`src/rtl/gshare_bp_pkg.sv`:
```
// Shared definitions for the gshare/bimodal branch direction predictor.
// Holds counter-state constants, the FSM encoding and the index hash.
// Optional gshare indexing is selected by the CBP_GSHARE_EN macro.
package gshare_bp_pkg;

    // Counter states for the default 2-bit counter: 0, 1, 2, 3.
    localparam int DEF_CNT_W = 2;
    localparam int SNT = 0;
    localparam int WNT = (1 << (DEF_CNT_W - 1)) - 1;
    localparam int WT  = 1 << (DEF_CNT_W - 1);
    localparam int ST  = (1 << DEF_CNT_W) - 1;

    // Weakly-not-taken value for an arbitrary counter width.
    function automatic int cnt_wnt(input int cnt_w);
        return (1 << (cnt_w - 1)) - 1;
    endfunction

    // Strongly-taken (saturation) value for an arbitrary counter width.
    function automatic int cnt_st(input int cnt_w);
        return (1 << cnt_w) - 1;
    endfunction

    typedef enum logic {
        INIT = 1'b0,
        RUN  = 1'b1
    } bp_state_e;

    // Table index: PC word-index bits XOR zero-extended history.
    function automatic logic [31:0] idx_hash(input logic [31:0] pc_idx,
                                             input logic [31:0] ghr);
        return pc_idx ^ ghr;
    endfunction

endpackage

```
`src/rtl/gshare_bp_if.sv`:
```
// Fetch/execute-facing signal bundle of the branch predictor.
// master = pipeline side driving requests and training, slave = predictor.
// No latency or backpressure of its own; ready_o gates acceptance.
interface gshare_bp_if #(
    parameter int PC_W  = 32,
    parameter int IDX_W = 6,
    parameter int GHR_W = 6
);
    logic             ready_o;
    logic             pred_req_i;
    logic [PC_W-1:0]  pred_pc_i;
    logic             pred_valid_o;
    logic             pred_taken_o;
    logic [IDX_W-1:0] pred_idx_o;
    logic [GHR_W-1:0] pred_ghr_o;
    logic             train_valid_i;
    logic [IDX_W-1:0] train_idx_i;
    logic             train_taken_i;
    logic             train_mispredict_i;
    logic [GHR_W-1:0] train_ghr_i;

    modport master (
        input  ready_o, pred_valid_o, pred_taken_o, pred_idx_o, pred_ghr_o,
        output pred_req_i, pred_pc_i,
        output train_valid_i, train_idx_i, train_taken_i,
        output train_mispredict_i, train_ghr_i
    );

    modport slave (
        output ready_o, pred_valid_o, pred_taken_o, pred_idx_o, pred_ghr_o,
        input  pred_req_i, pred_pc_i,
        input  train_valid_i, train_idx_i, train_taken_i,
        input  train_mispredict_i, train_ghr_i
    );
endinterface

```
`src/rtl/gshare_bp_sat_counter_table.sv`:
```
// Array of 2^IDX_W saturating counters with sweep-init and train write port.
// Combinational read; writes land on the clock edge (read-before-write).
// No backpressure: sweep write has priority over training updates.
module sat_counter_table
    import gshare_bp_pkg::*;
#(
    parameter int IDX_W = 6,
    parameter int CNT_W = 2
) (
    input  logic             clk,
    input  logic             sweep_en,
    input  logic [IDX_W-1:0] sweep_idx,
    input  logic [IDX_W-1:0] rd_idx,
    output logic [CNT_W-1:0] rd_cnt,
    input  logic             upd_en,
    input  logic [IDX_W-1:0] upd_idx,
    input  logic             upd_taken
);
    localparam logic [CNT_W-1:0] CNT_INIT = CNT_W'(cnt_wnt(CNT_W));
    localparam logic [CNT_W-1:0] CNT_MAX  = CNT_W'(cnt_st(CNT_W));

    logic [CNT_W-1:0] cnt_mem [2**IDX_W];
    logic [CNT_W-1:0] upd_cur;
    logic [CNT_W-1:0] upd_nxt;

    assign upd_cur = cnt_mem[upd_idx];
    assign rd_cnt  = cnt_mem[rd_idx];

    // Saturating increment/decrement of the trained counter.
    always_comb begin
        upd_nxt = upd_cur;
        if (upd_taken) begin
            if (upd_cur != CNT_MAX) upd_nxt = upd_cur + CNT_W'(1);
        end else begin
            if (upd_cur != '0) upd_nxt = upd_cur - CNT_W'(1);
        end
    end

    // Single write port: init sweep first, otherwise training.
    always_ff @(posedge clk) begin
        if (sweep_en) begin
            cnt_mem[sweep_idx] <= CNT_INIT;
        end else if (upd_en) begin
            cnt_mem[upd_idx] <= upd_nxt;
        end
    end

endmodule

```
`src/rtl/gshare_bp.sv`:
```
// Conditional-branch direction predictor; gshare when CBP_GSHARE_EN, else bimodal.
// Latency: prediction registered 1 cycle after request; training visible next cycle.
// Backpressure: ready_o low during the init sweep; mispredict drops a same-cycle request.
module gshare_bp
    import gshare_bp_pkg::*;
#(
    parameter int PC_W  = 32,
    parameter int IDX_W = 6,
    parameter int CNT_W = 2,
    parameter int GHR_W = 6
) (
    input  logic        clk,
    input  logic        rst,
    gshare_bp_if.slave  bp
);
    localparam logic [IDX_W-1:0] LAST_IDX = '1;

    bp_state_e        state_q, state_d;
    logic [IDX_W-1:0] sweep_q, sweep_d;
    logic             sweep_en;
    logic             run;

    logic [PC_W-1:0]  pc_w;
    logic [IDX_W-1:0] pc_idx;
    logic [IDX_W-1:0] rd_idx;
    logic [CNT_W-1:0] rd_cnt;
    logic             pred_tk;
    logic             train_en;
    logic             accept;
    logic [GHR_W-1:0] ghr_snap;

    logic             valid_q;
    logic             taken_q;
    logic [IDX_W-1:0] idx_q;
    logic [GHR_W-1:0] ghr_out_q;

    // FSM state and sweep pointer registers.
    always_ff @(posedge clk) begin
        if (rst) begin
            state_q <= INIT;
            sweep_q <= '0;
        end else begin
            state_q <= state_d;
            sweep_q <= sweep_d;
        end
    end

    // Sweep one entry per cycle in INIT, then stay in RUN.
    always_comb begin
        state_d  = state_q;
        sweep_d  = sweep_q;
        sweep_en = 1'b0;
        case (state_q)
            INIT: begin
                sweep_en = 1'b1;
                sweep_d  = sweep_q + IDX_W'(1);
                if (sweep_q == LAST_IDX) state_d = RUN;
            end
            RUN: begin
                state_d = RUN;
            end
            default: state_d = INIT;
        endcase
    end

    assign run      = (state_q == RUN);
    assign pc_w     = bp.pred_pc_i;
    assign pc_idx   = pc_w[IDX_W+1:2];
    assign pred_tk  = rd_cnt[CNT_W-1];
    assign train_en = run && bp.train_valid_i;

    logic unused_pc;
    assign unused_pc = ^pc_w;

`ifdef CBP_GSHARE_EN
    logic [GHR_W-1:0] ghr_q;
    logic             flush;

    assign flush    = train_en && bp.train_mispredict_i;
    assign accept   = run && bp.pred_req_i && !flush;
    assign rd_idx   = IDX_W'(idx_hash(32'(pc_idx), 32'(ghr_q)));
    assign ghr_snap = ghr_q;

    // History: mispredict recovery outranks the speculative shift.
    always_ff @(posedge clk) begin
        if (rst) begin
            ghr_q <= '0;
        end else if (flush) begin
            ghr_q <= GHR_W'({bp.train_ghr_i, bp.train_taken_i});
        end else if (accept) begin
            ghr_q <= GHR_W'({ghr_q, pred_tk});
        end
    end
`else
    logic unused_train;

    assign accept       = run && bp.pred_req_i;
    assign rd_idx       = pc_idx;
    assign ghr_snap     = '0;
    assign unused_train = ^{bp.train_ghr_i, bp.train_mispredict_i};
`endif

    sat_counter_table #(
        .IDX_W (IDX_W),
        .CNT_W (CNT_W)
    ) u_table (
        .clk       (clk),
        .sweep_en  (sweep_en),
        .sweep_idx (sweep_q),
        .rd_idx    (rd_idx),
        .rd_cnt    (rd_cnt),
        .upd_en    (train_en),
        .upd_idx   (bp.train_idx_i),
        .upd_taken (bp.train_taken_i)
    );

    // Registered prediction outputs; fields hold between predictions.
    always_ff @(posedge clk) begin
        if (rst) begin
            valid_q   <= 1'b0;
            taken_q   <= 1'b0;
            idx_q     <= '0;
            ghr_out_q <= '0;
        end else begin
            valid_q <= accept;
            if (accept) begin
                taken_q   <= pred_tk;
                idx_q     <= rd_idx;
                ghr_out_q <= ghr_snap;
            end
        end
    end

    assign bp.ready_o      = run;
    assign bp.pred_valid_o = valid_q;
    assign bp.pred_taken_o = taken_q;
    assign bp.pred_idx_o   = idx_q;
    assign bp.pred_ghr_o   = ghr_out_q;

endmodule

```
`src/flat_wrapper.sv`:
```
// flat-port wrapper written by rule: the top's interface ports become plain ports
module gshare_bp_flat import gshare_bp_pkg::*;
#(
    parameter int PC_W  = 32,
    parameter int IDX_W = 6,
    parameter int CNT_W = 2,
    parameter int GHR_W = 6
)
  (clk, rst, bp_ready_o, bp_pred_valid_o, bp_pred_taken_o, bp_pred_idx_o, bp_pred_ghr_o, bp_pred_req_i, bp_pred_pc_i, bp_train_valid_i, bp_train_idx_i, bp_train_taken_i, bp_train_mispredict_i, bp_train_ghr_i);
  gshare_bp_if #(.PC_W(PC_W), .IDX_W(IDX_W), .GHR_W(GHR_W)) bp_i ();
  input  logic clk;
  input  logic rst;
  output wire logic [$bits(bp_i.ready_o)-1:0] bp_ready_o;
  output wire logic [$bits(bp_i.pred_valid_o)-1:0] bp_pred_valid_o;
  output wire logic [$bits(bp_i.pred_taken_o)-1:0] bp_pred_taken_o;
  output wire logic [$bits(bp_i.pred_idx_o)-1:0] bp_pred_idx_o;
  output wire logic [$bits(bp_i.pred_ghr_o)-1:0] bp_pred_ghr_o;
  input wire logic [$bits(bp_i.pred_req_i)-1:0] bp_pred_req_i;
  input wire logic [$bits(bp_i.pred_pc_i)-1:0] bp_pred_pc_i;
  input wire logic [$bits(bp_i.train_valid_i)-1:0] bp_train_valid_i;
  input wire logic [$bits(bp_i.train_idx_i)-1:0] bp_train_idx_i;
  input wire logic [$bits(bp_i.train_taken_i)-1:0] bp_train_taken_i;
  input wire logic [$bits(bp_i.train_mispredict_i)-1:0] bp_train_mispredict_i;
  input wire logic [$bits(bp_i.train_ghr_i)-1:0] bp_train_ghr_i;
  assign bp_ready_o = bp_i.ready_o;
  assign bp_pred_valid_o = bp_i.pred_valid_o;
  assign bp_pred_taken_o = bp_i.pred_taken_o;
  assign bp_pred_idx_o = bp_i.pred_idx_o;
  assign bp_pred_ghr_o = bp_i.pred_ghr_o;
  assign bp_i.pred_req_i = bp_pred_req_i;
  assign bp_i.pred_pc_i = bp_pred_pc_i;
  assign bp_i.train_valid_i = bp_train_valid_i;
  assign bp_i.train_idx_i = bp_train_idx_i;
  assign bp_i.train_taken_i = bp_train_taken_i;
  assign bp_i.train_mispredict_i = bp_train_mispredict_i;
  assign bp_i.train_ghr_i = bp_train_ghr_i;
  gshare_bp #(.PC_W(PC_W), .IDX_W(IDX_W), .CNT_W(CNT_W), .GHR_W(GHR_W)) u_core (.clk(clk), .rst(rst), .bp(bp_i));
endmodule
```
`config.mk`:
```
export PLATFORM = asap7
export DESIGN_NAME = gshare_bp_flat
export DESIGN_NICKNAME = d
export VERILOG_FILES = /design/src/rtl/gshare_bp_pkg.sv /design/src/rtl/gshare_bp_if.sv /design/src/rtl/gshare_bp_sat_counter_table.sv /design/src/rtl/gshare_bp.sv /design/src/flat_wrapper.sv
export SDC_FILE = /design/constraint.sdc
export NUM_CORES = 1
export LEC_CHECK = 0
export ABC_CLOCK_PERIOD_IN_PS = 1020
export BUFFER_PORTS_ARGS = -buffer_cell BUFx4_ASAP7_75t_R
export CAP_MARGIN = 0
export CORE_MARGIN = 1
export CORE_UTILIZATION = 50
export CORNER = TC
export DETAILED_ROUTE_END_ITERATION = 8
export PLACE_DENSITY_LB_ADDON = 0.25
export SLEW_MARGIN = 20
export SYNTH_ARGS = -nofsm -noshare
export SYNTH_HDL_FRONTEND = slang
export SYNTH_SLANG_ARGS = --single-unit
export TNS_END_PERCENT = 50
```
`constraint.sdc`:
```
# times in ps, capacitances in fF
create_clock -name clk -period 1020 [get_ports clk]
set_input_delay 102 -clock clk [delete_from_list [all_inputs] [get_ports clk]]
set_output_delay 102 -clock clk [all_outputs]
set_load 5 [all_outputs]
```
==> metrics.txt <==
# TYPE chip_impl_metric gauge
chip_impl_metric{name="final.min_clock_period",unit="ps"} 506
chip_impl_metric{name="grt_pass1_wl",unit="um"} 4100
chip_impl_metric{name="yosysTopAreaCellShare",unit=""} 0.332
chip_impl_info{name="hold_class",value="primary input to register"} 1
chip_impl_metric{name="die_h",unit="um"} 17.8
chip_impl_metric{name="period_share",unit=""} 0.496
chip_impl_metric{name="placement.cell_area",unit="um^2"} 125
chip_impl_info{name="critical_path.cell_chain",value="INVx1 -> NAND2x1 -> AO21x1 -> AND3x1 -> AND2x2 -> NAND2x1 -> OA22x2"} 1
chip_impl_info{name="synth.cells.most_frequent",value="NAND2x1 (152), DFFHQNx1 (143), INVx1 (118)"} 1
chip_impl_metric{name="synth.ff_latch_count",unit=""} 143
chip_impl_metric{name="fraction_of_layout_cells_with_a_size_suffix_above_1",unit=""} 0.313
chip_impl_metric{name="synth_cell_types",unit=""} 36
chip_impl_metric{name="cts-hold-fix-buffers",unit=""} 0
chip_impl_metric{name="synth-seq-area-share",unit=""} 0.332
chip_impl_metric{name="cts.reportedPaths.clkPinSlew",unit="ps"} 15
chip_impl_metric{name="fp.dieW",unit="um"} 17.8
chip_impl_info{name="critical-path-top-cell-by-count",value="NAND2x1"} 1
chip_impl_metric{name="achievable-frequency",unit="MHz"} 1980
chip_impl_metric{name="die_area",unit="um^2"} 318
chip_impl_metric{name="cell_internal_pwr",unit="mW"} 0.286
chip_impl_metric{name="portion_of_total_power_attributed_to_sequential_cells",unit=""} 0.464
chip_impl_info{name="yosysMostFrequentCell",value="NAND2x1"} 1
chip_impl_metric{name="netSwitchingFraction",unit=""} 0.271
chip_impl_metric{name="max_slew.worst_pin.slew",unit="ps"} 193
chip_impl_metric{name="drt_drc_violations_left",unit=""} 0
chip_impl_metric{name="cts-buffers-inserted",unit=""} 17
chip_impl_metric{name="fill_cells",unit=""} 1334
chip_impl_metric{name="fin_ws",unit="ps"} 514
chip_impl_metric{name="row_count",unit=""} 58
chip_impl_metric{name="clock-skew-final",unit="ps"} 5.77
chip_impl_metric{name="postSynth.asyncResetShare",unit=""} 0
chip_impl_metric{name="netlist_area_pre_place",unit="um^2"} 126
chip_impl_info{name="classification_of_the_worst_setup_path",value="register to register"} 1
chip_impl_metric{name="cell_depth_of_the_worst_min_delay_path",unit=""} 2
chip_impl_metric{name="hold_ws",unit="ps"} 34.1
chip_impl_metric{name="post_layout_nonfiller_instances",unit=""} 1171
chip_impl_metric{name="highest_fanout_seen_on_the_critical_path",unit=""} 21
chip_impl_info{name="timing.critical_path.from_type",value="register"} 1
chip_impl_metric{name="ff2ff_path_depth",unit=""} 7
chip_impl_metric{name="vdd_ir_drop_max",unit="mV"} 1.28
chip_impl_info{name="hp-start",value="rst"} 1
chip_impl_info{name="synth_flop_cell",value="DFFHQNx1"} 1
chip_impl_metric{name="grt_start_max_net_pins",unit=""} 118
chip_impl_metric{name="route.vias.total",unit=""} 9066
chip_impl_metric{name="worstPathRequired",unit="ps"} 1099
chip_impl_metric{name="avgSynthCellArea",unit="um^2"} 0.117
chip_impl_metric{name="power_frac_comb",unit=""} 0.149
chip_impl_metric{name="drt_iter0_drc",unit=""} 178
chip_impl_metric{name="cts.repair_timing.setup_buffer_count",unit=""} 0
chip_impl_info{name="crit_path_end_kind",value="register"} 1
chip_impl_metric{name="io_pins",unit=""} 65
chip_impl_metric{name="synthCells",unit=""} 1071
chip_impl_metric{name="coreArea",unit="um^2"} 247
chip_impl_metric{name="hpwlAfterDp",unit="um"} 1630
chip_impl_metric{name="portBuffers",unit=""} 25
chip_impl_metric{name="clock_latency",unit="ps"} 86
chip_impl_metric{name="dpl_worst_slack",unit="ps"} 367
chip_impl_info{name="regToRegEndpoint",value="u_core.u_table.cnt_mem[4][0]$_DFFE_PP_"} 1
chip_impl_metric{name="first_global_vias",unit=""} 7703
chip_impl_metric{name="synth-warning-count",unit=""} 1
chip_impl_metric{name="finalSetupTns",unit="ps"} 0
chip_impl_info{name="rsz0062_at_grt",value="false"} 1
chip_impl_metric{name="floorplan.initialDensity",unit=""} 0.508
chip_impl_metric{name="max-slew-margin-rel",unit=""} 0.396
chip_impl_metric{name="postLayoutCoreUtil",unit=""} 0.533
chip_impl_metric{name="area_growth_syn_to_layout",unit="%"} 4.94
chip_impl_metric{name="cts.sinks",unit=""} 143
chip_impl_info{name="tritoncts",value="built"} 1
chip_impl_metric{name="place.gp.congestion",unit=""} 0.580
chip_impl_metric{name="cap_violations",unit=""} 0
chip_impl_info{name="r2r_start",value="u_core.bp.ready_o$_SDFF_PP0_"} 1
chip_impl_metric{name="critical_path_arrival",unit="ps"} 585
chip_impl_metric{name="clock_tree.htree_level_count",unit=""} 4
chip_impl_metric{name="drt-vias-per-instance",unit=""} 7.74
chip_impl_info{name="netlist_top_cells_area",value="DFFHQNx1 (33%), NAND2x1 (11%), OA211x2 (7.6%)"} 1
chip_impl_metric{name="dr.pass1.iters",unit=""} 5
chip_impl_info{name="outcome",value="completed"} 1
chip_impl_info{name="endpoint_with_the_worst_hold_slack",value="u_core.bp.ready_o$_SDFF_PP0_"} 1
chip_impl_metric{name="power_per_cell_area",unit="nW/um^2"} 2980
chip_impl_metric{name="dp_cells",unit=""} 1132
chip_impl_info{name="cts-root-buf",value="BUFx4"} 1
chip_impl_info{name="synth_largest_area_cell",value="DFFHQNx1"} 1
chip_impl_metric{name="grt.overflow.total",unit=""} 0
chip_impl_metric{name="switchingPower",unit="mW"} 0.106
chip_impl_metric{name="detail-route-antenna-nets",unit=""} 0
chip_impl_metric{name="slowest_delay",unit="ps"} 126
chip_impl_metric{name="layout.nets",unit=""} 1093
chip_impl_metric{name="post_cts_resize_count",unit=""} 0
chip_impl_info{name="max_stage_delay_cell_worst_path",value="NAND2x1"} 1
chip_impl_metric{name="track_usage",unit=""} 0.101
chip_impl_metric{name="setup.reg_to_reg.worst_slack",unit="ps"} 514
chip_impl_metric{name="ctsLongestPathBuffers",unit=""} 2
chip_impl_metric{name="route.detailed.wl_per_inst",unit="um"} 2.31
chip_impl_metric{name="timing.final.max_slew_violations",unit=""} 0
chip_impl_metric{name="cellLeakagePower",unit="nW"} 125
chip_impl_metric{name="finalSetupViolCount",unit=""} 0
chip_impl_metric{name="power.clock.fraction",unit=""} 0.386
chip_impl_metric{name="finalHoldViolations",unit=""} 0
chip_impl_metric{name="cp.buffers_inverters",unit=""} 1
chip_impl_metric{name="design_power_total",unit="mW"} 0.392
chip_impl_metric{name="finalWirelength",unit="um"} 2710
chip_impl_metric{name="post-route-cell-area",unit="um^2"} 132
chip_impl_info{name="path_delay_family",value="simple AND/OR/NAND/NOR gates"} 1
chip_impl_metric{name="antenna-diode-count",unit=""} 0
placed cells by master (no fill, tap or decap), types with 9 or more instances in the layout:
cell	n
INVx1	118
NOR2x1	70
AO22x2	10
OR4x1	9
DFFHQNx1	143
AO21x1	97
OA22x2	52
AO21x2	10
BUFx4	26
OA21x2	31
OA211x2	82
BUFx10	18
OR2x2	11
NAND2x1	152
AND2x2	60
AND3x1	93
OR3x1	12
sequential cells by signal, indices dropped and copies added (netlist names):
signal / count
u_core.u_table.cnt_mem: 128
u_core.bp.ready_o: 1
u_core.sweep_q: 6
u_core.bp.pred_idx_o: 6
u_core.bp.pred_taken_o: 1
u_core.bp.pred_valid_o: 1
kinds of logic (layout without fill, tap and decap cells):
logic type	Yosys count	after routing	synth area share
other cells	1	6	0.000348
xor+xnor	2	2	0.00256
compound gates	301	301	0.270
fa+ha+maj	2	2	0.00209
simple gates	417	417	0.294
flops	143	143	0.332
buf+inv	205	184	0.0990
metal layers:
layer	share of wire	wire length [um]	global-route usage	vias to the layer above
M6	0	0	0	0
M2	0.41	1110	0.253	4930
M7	0	0	0	-
M4	0.091	247	0.0211	48
M1	-	-	-	3571
M5	0.015	41	0.0174	2
M3	0.48	1300	0.202	515
power groups by stage:
stage / registers, mW / clock network, mW / logic, mW
floorplan: 0.187 / 0 / 0.0503
global placement: 0.187 / 0 / 0.0532
detailed placement: 0.187 / 0 / 0.0536
CTS: 0.182 / 0.152 / 0.0537
global route: 0.182 / 0.157 / 0.0610
finish: 0.182 / 0.152 / 0.0586
worst register-to-register path: cells and delay by family, from the launching register on:
kind / cells / stage delay (ps)
and+or+nand+nor: 4 / 287
AOI/OAI and AO/OA: 2 / 78
buffers and inverters: 1 / 70
DFF: 1 / 66
worst max path at each step:
stage | startpoint | slack (ps) | to | cells after the start
finish | u_core.bp.ready_o$_SDFF_PP0_ | 514 | u_core.u_table.cnt_mem[4][0]$_DFFE_PP_ | 7
global route | u_core.bp.ready_o$_SDFF_PP0_ | 498 | u_core.u_table.cnt_mem[4][0]$_DFFE_PP_ | 7
CTS | bp_train_idx_i[0] | 451 | u_core.u_table.cnt_mem[33][0]$_DFFE_PP_ | 10
detailed placement | bp_train_idx_i[0] | 367 | u_core.u_table.cnt_mem[16][0]$_DFFE_PP_ | 10
global placement | bp_train_idx_i[0] | 372 | u_core.u_table.cnt_mem[9][0]$_DFFE_PP_ | 10
floorplan | bp_train_idx_i[2] | 613 | u_core.u_table.cnt_mem[53][1]$_DFFE_PP_ | 10
layout make-up:
type / count / area, um^2 / share of cell area
Inverter: 118 / 5.16 / 0.0392
Tie cell: 6 / 0.262 / 0.00199
Timing Repair Buffer: 35 / 5.15 / 0.0391
Tap cell: 116 / 3.38 / 0.0257
Clock buffer: 23 / 4.02 / 0.0306
Multi-Input combinational cell: 722 / 71.4 / 0.542
Sequential cell: 143 / 41.7 / 0.317
Clock inverter: 8 / 0.685 / 0.00520
(Power assumes the default switching activity.)
